===== config.mk =====
export PLATFORM = asap7
export DESIGN_NAME = mem_port_arbiter
export DESIGN_NICKNAME = d
export VERILOG_FILES = /design/src/rtl/mem_port_arbiter.sv
export SDC_FILE = /design/constraint.sdc
export NUM_CORES = 1
export LEC_CHECK = 0
export BUFFER_PORTS_ARGS = -buffer_cell BUFx4_ASAP7_75t_R
export CORE_ASPECT_RATIO = 0.8
export CORE_MARGIN = 1
export CORE_UTILIZATION = 27
export CORNER = TC
export CTS_CLUSTER_SIZE = 30
export DETAILED_ROUTE_END_ITERATION = 8
export PLACE_DENSITY_LB_ADDON = 0.12
export SYNTH_ARGS = -nofsm -noshare
export SYNTH_HDL_FRONTEND = slang
export SYNTH_SLANG_ARGS = --single-unit
export TNS_END_PERCENT = 5

===== constraint.sdc =====
# times in ps, capacitances in fF
create_clock -name clk -period 240 [get_ports clk]
set_input_delay 12 -clock clk [delete_from_list [all_inputs] [get_ports clk]]
set_output_delay 12 -clock clk [all_outputs]
set_load 3 [all_outputs]

===== src/rtl/mem_port_arbiter.sv =====
// Two-requester arbiter for a single-ported memory. One requester owns the
// port at a time; ownership alternates on request drop or after MAX_BURST
// consecutive beats while the other side is waiting.
module mem_port_arbiter #(
    parameter int MAX_BURST = 8
) (
    input  logic        clk,
    input  logic        nrst,
    input  logic        req0,
    input  logic        req1,
    input  logic        wr0,
    input  logic        wr1,
    input  logic [31:0] addr0,
    input  logic [31:0] addr1,
    input  logic [31:0] wdata0,
    input  logic [31:0] wdata1,
    output logic        gnt0,
    output logic        gnt1,
    output logic        rvalid0,
    output logic        rvalid1,
    output logic [31:0] rdata0,
    output logic [31:0] rdata1,
    output logic [31:0] mem_addr,
    output logic        mem_wr_en,
    output logic [31:0] mem_wdata,
    input  logic [31:0] mem_rdata,
    output logic        owner,
    output logic        busy
);

    localparam int CW = $clog2(MAX_BURST + 1);

    typedef enum logic [1:0] {
        IDLE = 2'd0,
        OWN0 = 2'd1,
        OWN1 = 2'd2
    } state_t;

    state_t        state;
    state_t        state_next;
    logic [CW-1:0] count;
    logic [CW-1:0] count_next;
    logic          lsp;
    logic          lsp_next;
    logic          owner_next;
    logic          beat0;
    logic          beat1;
    logic          last_beat;
    logic          unused_addr_bits;

    assign gnt0  = (state == OWN0);
    assign gnt1  = (state == OWN1);
    assign busy  = gnt0 | gnt1;
    assign beat0 = gnt0 & req0;
    assign beat1 = gnt1 & req1;

    // The beat that brings the count up to MAX_BURST ends the burst window.
    assign last_beat = (count == CW'(MAX_BURST - 1));

    // Memory side is driven straight from the owner's inputs during a beat.
    assign mem_addr  = beat0 ? {addr0[31:2], 2'b00} :
                       beat1 ? {addr1[31:2], 2'b00} : 32'd0;
    assign mem_wdata = beat0 ? wdata0 : beat1 ? wdata1 : 32'd0;
    assign mem_wr_en = (beat0 & wr0) | (beat1 & wr1);

    assign rdata0 = mem_rdata;
    assign rdata1 = mem_rdata;

    // Byte offset bits are dropped on purpose; accesses are always word-wide.
    assign unused_addr_bits = ^{addr0[1:0], addr1[1:0]};

    // State, beat counter, fairness pointer and owner registers.
    always_ff @(posedge clk or negedge nrst) begin
        if (!nrst) begin
            state <= IDLE;
            count <= '0;
            lsp   <= 1'b1;
            owner <= 1'b0;
        end else begin
            state <= state_next;
            count <= count_next;
            lsp   <= lsp_next;
            owner <= owner_next;
        end
    end

    // Read-valid pipeline: a read beat returns data one cycle later to its issuer.
    always_ff @(posedge clk or negedge nrst) begin
        if (!nrst) begin
            rvalid0 <= 1'b0;
            rvalid1 <= 1'b0;
        end else begin
            rvalid0 <= beat0 & ~wr0;
            rvalid1 <= beat1 & ~wr1;
        end
    end

    // Next-state: arbitration, burst limiting and hand-over bookkeeping.
    always_comb begin
        state_next = state;
        count_next = count;
        lsp_next   = lsp;
        owner_next = owner;
        case (state)
            IDLE: begin
                if (req0 && req1) begin
                    state_next = lsp ? OWN0 : OWN1;
                end else if (req0) begin
                    state_next = OWN0;
                end else if (req1) begin
                    state_next = OWN1;
                end
            end
            OWN0: begin
                if (!req0) begin
                    state_next = req1 ? OWN1 : IDLE;
                end else if (last_beat) begin
                    count_next = '0;
                    if (req1) begin
                        state_next = OWN1;
                    end
                end else begin
                    count_next = count + CW'(1);
                end
            end
            OWN1: begin
                if (!req1) begin
                    state_next = req0 ? OWN0 : IDLE;
                end else if (last_beat) begin
                    count_next = '0;
                    if (req0) begin
                        state_next = OWN0;
                    end
                end else begin
                    count_next = count + CW'(1);
                end
            end
            default: begin
                state_next = IDLE;
            end
        endcase

        // Any change of state starts a fresh burst; entering OWNn records n.
        if (state_next != state) begin
            count_next = '0;
            if (state_next == OWN0) begin
                lsp_next   = 1'b0;
                owner_next = 1'b0;
            end else if (state_next == OWN1) begin
                lsp_next   = 1'b1;
                owner_next = 1'b1;
            end
        end
    end

endmodule


==> impl_summary.txt <==
----------------------------------------------------
[Placement]
  Inst Count DP ... 404
  Gpl congestion ... 0.577
  Detail Placement HPWL ... 843 um
  # port buffers ... 198

[Final layout]
  Final standard cell count with taps included and fillers excluded ... 437
  Layout Nets ... 546
  Area Overhead vs Synth ... 116%
  Utilization after layout ... 60.5%
  Diode count ... 0
  Fraction of layout cells with a size suffix above 1 ... 70.4%

[Pwr]
  Share of power burned in the clock network ... 7.0%
  Maximum vdd drop ... 3.17 mV
  Post-route total power ... 631 uW
  Sequential Power Share ... 9.3%
  Switching power of the nets ... 237 uW
  Share of total power in combinational logic ... 83.7%
  Power per cell area ... 13300 nW/um^2
  Internal power component ... 394 uW
  Sw frac ... 37.5%
  Reported leakage power ... 60.4 nW

[Floorplanning]
  Initial core utilization ... 28.0%
  I/O pin total ... 301
  Die Wd ... 12.1 um
  Total Die Area ... 122 um^2
  FP Rows ... 29
  Standard cell core area ... 78.6 um^2
  Die Height ... 10.1 um

[Clock tree]
  Cell at the root of the clock tree ... BUFx2_ASAP7_75t_R
  CTS H-Tree Depth ... 1
  Total clock sinks ... 10
  Clock latency reported for the late side of the worst-skew pair ... 40 ps
  TritonCTS clock tree ... built
  Clock-pin slew of the registers on the worst-case setup and hold paths ... 20 ps
  Max Buffers Root-to-Sink ... 2
  Number of clock buffers inserted by TritonCTS ... 3

[Worst setup path]
  Largest fanout on the critical path ... 4
  Required @ worst endpoint ... 263 ps
  Crit path kind ... flop to flop
  Worst reg-to-reg setup slack ... -18 ps
  Critical R2R Capture ... count[2]
  CP Capture Type ... flop
  Worst Setup Start Kind ... flop
  Depth of the worst register-to-register path ... 6
  Critical Path AT ... 281 ps
  Crit path capture ... count[2]
  Origin of the critical flop-to-flop path ... state[1]
  Launching instance or port of the critical path ... state[1]

[Route]
  Via density per instance ... 7.06
  Remaining DRCs ... 0
  Count of vias placed by the detailed router ... 3087
  Aggregate routed wire length ... 1190 um
  Pre-Repair DR Iteration Count ... 4
  Average wire per standard cell ... 2.71 um
  Number of routed nets with antenna violations ... 0
  Number of violations reported at the end of detailed-routing iteration 0 ... 94

[Synthesis]
  Mean instance size in the synthesized netlist ... 0.105 um^2
  Most area-consuming cells after synthesis ... AO32x1_ASAP7_75t_R (33%), BUFx2_ASAP7_75t_R (28%), DFFASRHQNx1_ASAP7_75t_R (17%)
  Synth Cell Area ... 22.0 um^2
  Top cells by count, synth ... BUFx2_ASAP7_75t_R (84), AO32x1_ASAP7_75t_R (63), DFFASRHQNx1_ASAP7_75t_R (10)
  Register bit count reported by yosys ... 10
  Top flip-flop cell by instance count after synthesis ... DFFASRHQNx1_ASAP7_75t_R
  Top cell type's share of synthesized area ... 33.4%
  Yosys warning count ... 1
  Mapped Cells ... 210
  Asr flop ratio synth ... 100%
  Fraction of the yosys area taken by sequential cells ... 17.2%
  Library cell with the largest summed area after synthesis ... AO32x1_ASAP7_75t_R
  Most common cell in the synthesized netlist ... BUFx2_ASAP7_75t_R
  Synth cell types ... 28

[Timing]
  Period minus WS final ... 258 ps
  Total count of hold-check failures in the final report ... 0
  Slew headroom ... 74.9%
  Setup violators final ... 71
  Worst-Margin Slew ... 80.2 ps
  Pins Over Slew Limit ... 0
  Final setup skew ... 2.67 ps
  Final TNS setup ... -887 ps
  Setup repair after global routing missed its margin ... true
  F_max ... 3.87 GHz
  Final worst-path cycle share ... 108%
  Final setup slack of the worst path ... -18.2 ps

[Outcome]
  Status ... complete, but fails checks
  Failing checks ... negative setup slack

[Global route]
  First-pass GRT wire length ... 1590 um
  Global-route usage over all layers ... 10.3%
  Via count of the first global-routing pass ... 2965
  Total global routing overflow ... 0
  Pin count of the biggest net entering global routing ... 36

[Worst hold path]
  Classification of the worst-slack hold path ... input pin to flop
  Number of cells on the worst hold path ... 3

[Job]
  Max-cap violation count ... 0

----------------------------------------------------
## cell families (layout without fill, tap and decap cells)
family | Yosys count | count (layout) | synth area share [%]
and+or+nand+nor | 27 | 30 | 11.7
AOI/OAI and AO/OA | 74 | 74 | 38.8
xor gates and xnor gates | 1 | 1 | 0.729
other | 2 | 12 | 0.398
buffers and inverters | 96 | 252 | 31.2
DFF | 10 | 10 | 17.2
## registers in the layout, indices dropped and copies added (netlist names)
name	flops
count	4
state	2
lsp	1
owner	1
rvalid0	1
rvalid1	1
## repair_timing
item	CTS	global route
gates cloned	4	13
resized for setup	133	43
setup buffers	7	1
pin swaps	40	28
hold buffers	4	0
endpoints found under the hold margin	12	0
endpoints found under the setup margin	65	72
## power groups by stage
stage                     clock, mW  sequential, mW  combinational (mW)
after floorplan                   0          0.0601               0.231
after global placement            0          0.0610               0.376
after detailed placement          0          0.0607               0.377
after CTS                    0.0447          0.0586               0.470
after global routing         0.0463          0.0595               0.546
final                        0.0439          0.0587               0.528
## metrics by stage
step	worst slack [ps]	instance area (um^2)	hold slack [ps]
final	-18.2	47.6	2.35
after global routing	-26.3	47.6	1.44
after CTS	-23.3	44.8	1.56
after detailed placement	5.10	39.5	16.0
after global placement	6.20	39.5	15.9
after floorplan	6.39	22.4	-14.7
## cells in the final DEF (no fill, tap or decap), types with 6 or more instances in the layout
cell,synthesis,layout
BUFx4_ASAP7_75t_R,0,134
BUFx6f_ASAP7_75t_R,1,72
AO32x1_ASAP7_75t_R,63,63
BUFx3_ASAP7_75t_R,2,14
DFFASRHQNx1_ASAP7_75t_R,10,10
TIEHIx1_ASAP7_75t_R,1,10
BUFx12f_ASAP7_75t_R,0,9
INVx1_ASAP7_75t_R,7,7
BUFx2_ASAP7_75t_R,84,7
BUFx4f_ASAP7_75t_R,0,6
## worst min path at each step
stage          from       end  slack, ps
6_report        wr1   rvalid1          2
4_1_cts         wr0   rvalid0          2
5_1_grt         wr0   rvalid0          1
2_1_floorplan  nrst       lsp        -15
3_3_place_gp   nrst  state[1]         16
3_5_place_dp   nrst  state[1]         16
## area by class of cell
class	instances	area, um^2
inverters	9	0.452
flip-flops and latches	10	3.79
repair buffers	239	28.8
well taps	58	1.69
clock buffers	4	0.394
fillers	408	31.1
tie cells	12	0.525
multi-input cells	105	12.0
## worst max-delay path, cell delays in order (launching register included)
cell                     delay [ps]
DFFASRHQNx1_ASAP7_75t_R          66
BUFx3_ASAP7_75t_R                30
BUFx3_ASAP7_75t_R                21
OR3x2_ASAP7_75t_R                40
AO21x1_ASAP7_75t_R               30
XOR2x2_ASAP7_75t_R               35
AND2x2_ASAP7_75t_R               19
## metal layers
layer	GRT usage [%]	wire, um	up-vias	share of wire, %
M6	1.42	14	0	1.2
M3	17.6	465	318	39
M7	0	0	-	0
M5	5.97	132	31	11
M4	6.59	176	164	15
M2	20.2	397	1490	34
M1	-	-	1084	-
(Power assumes the default switching activity.)
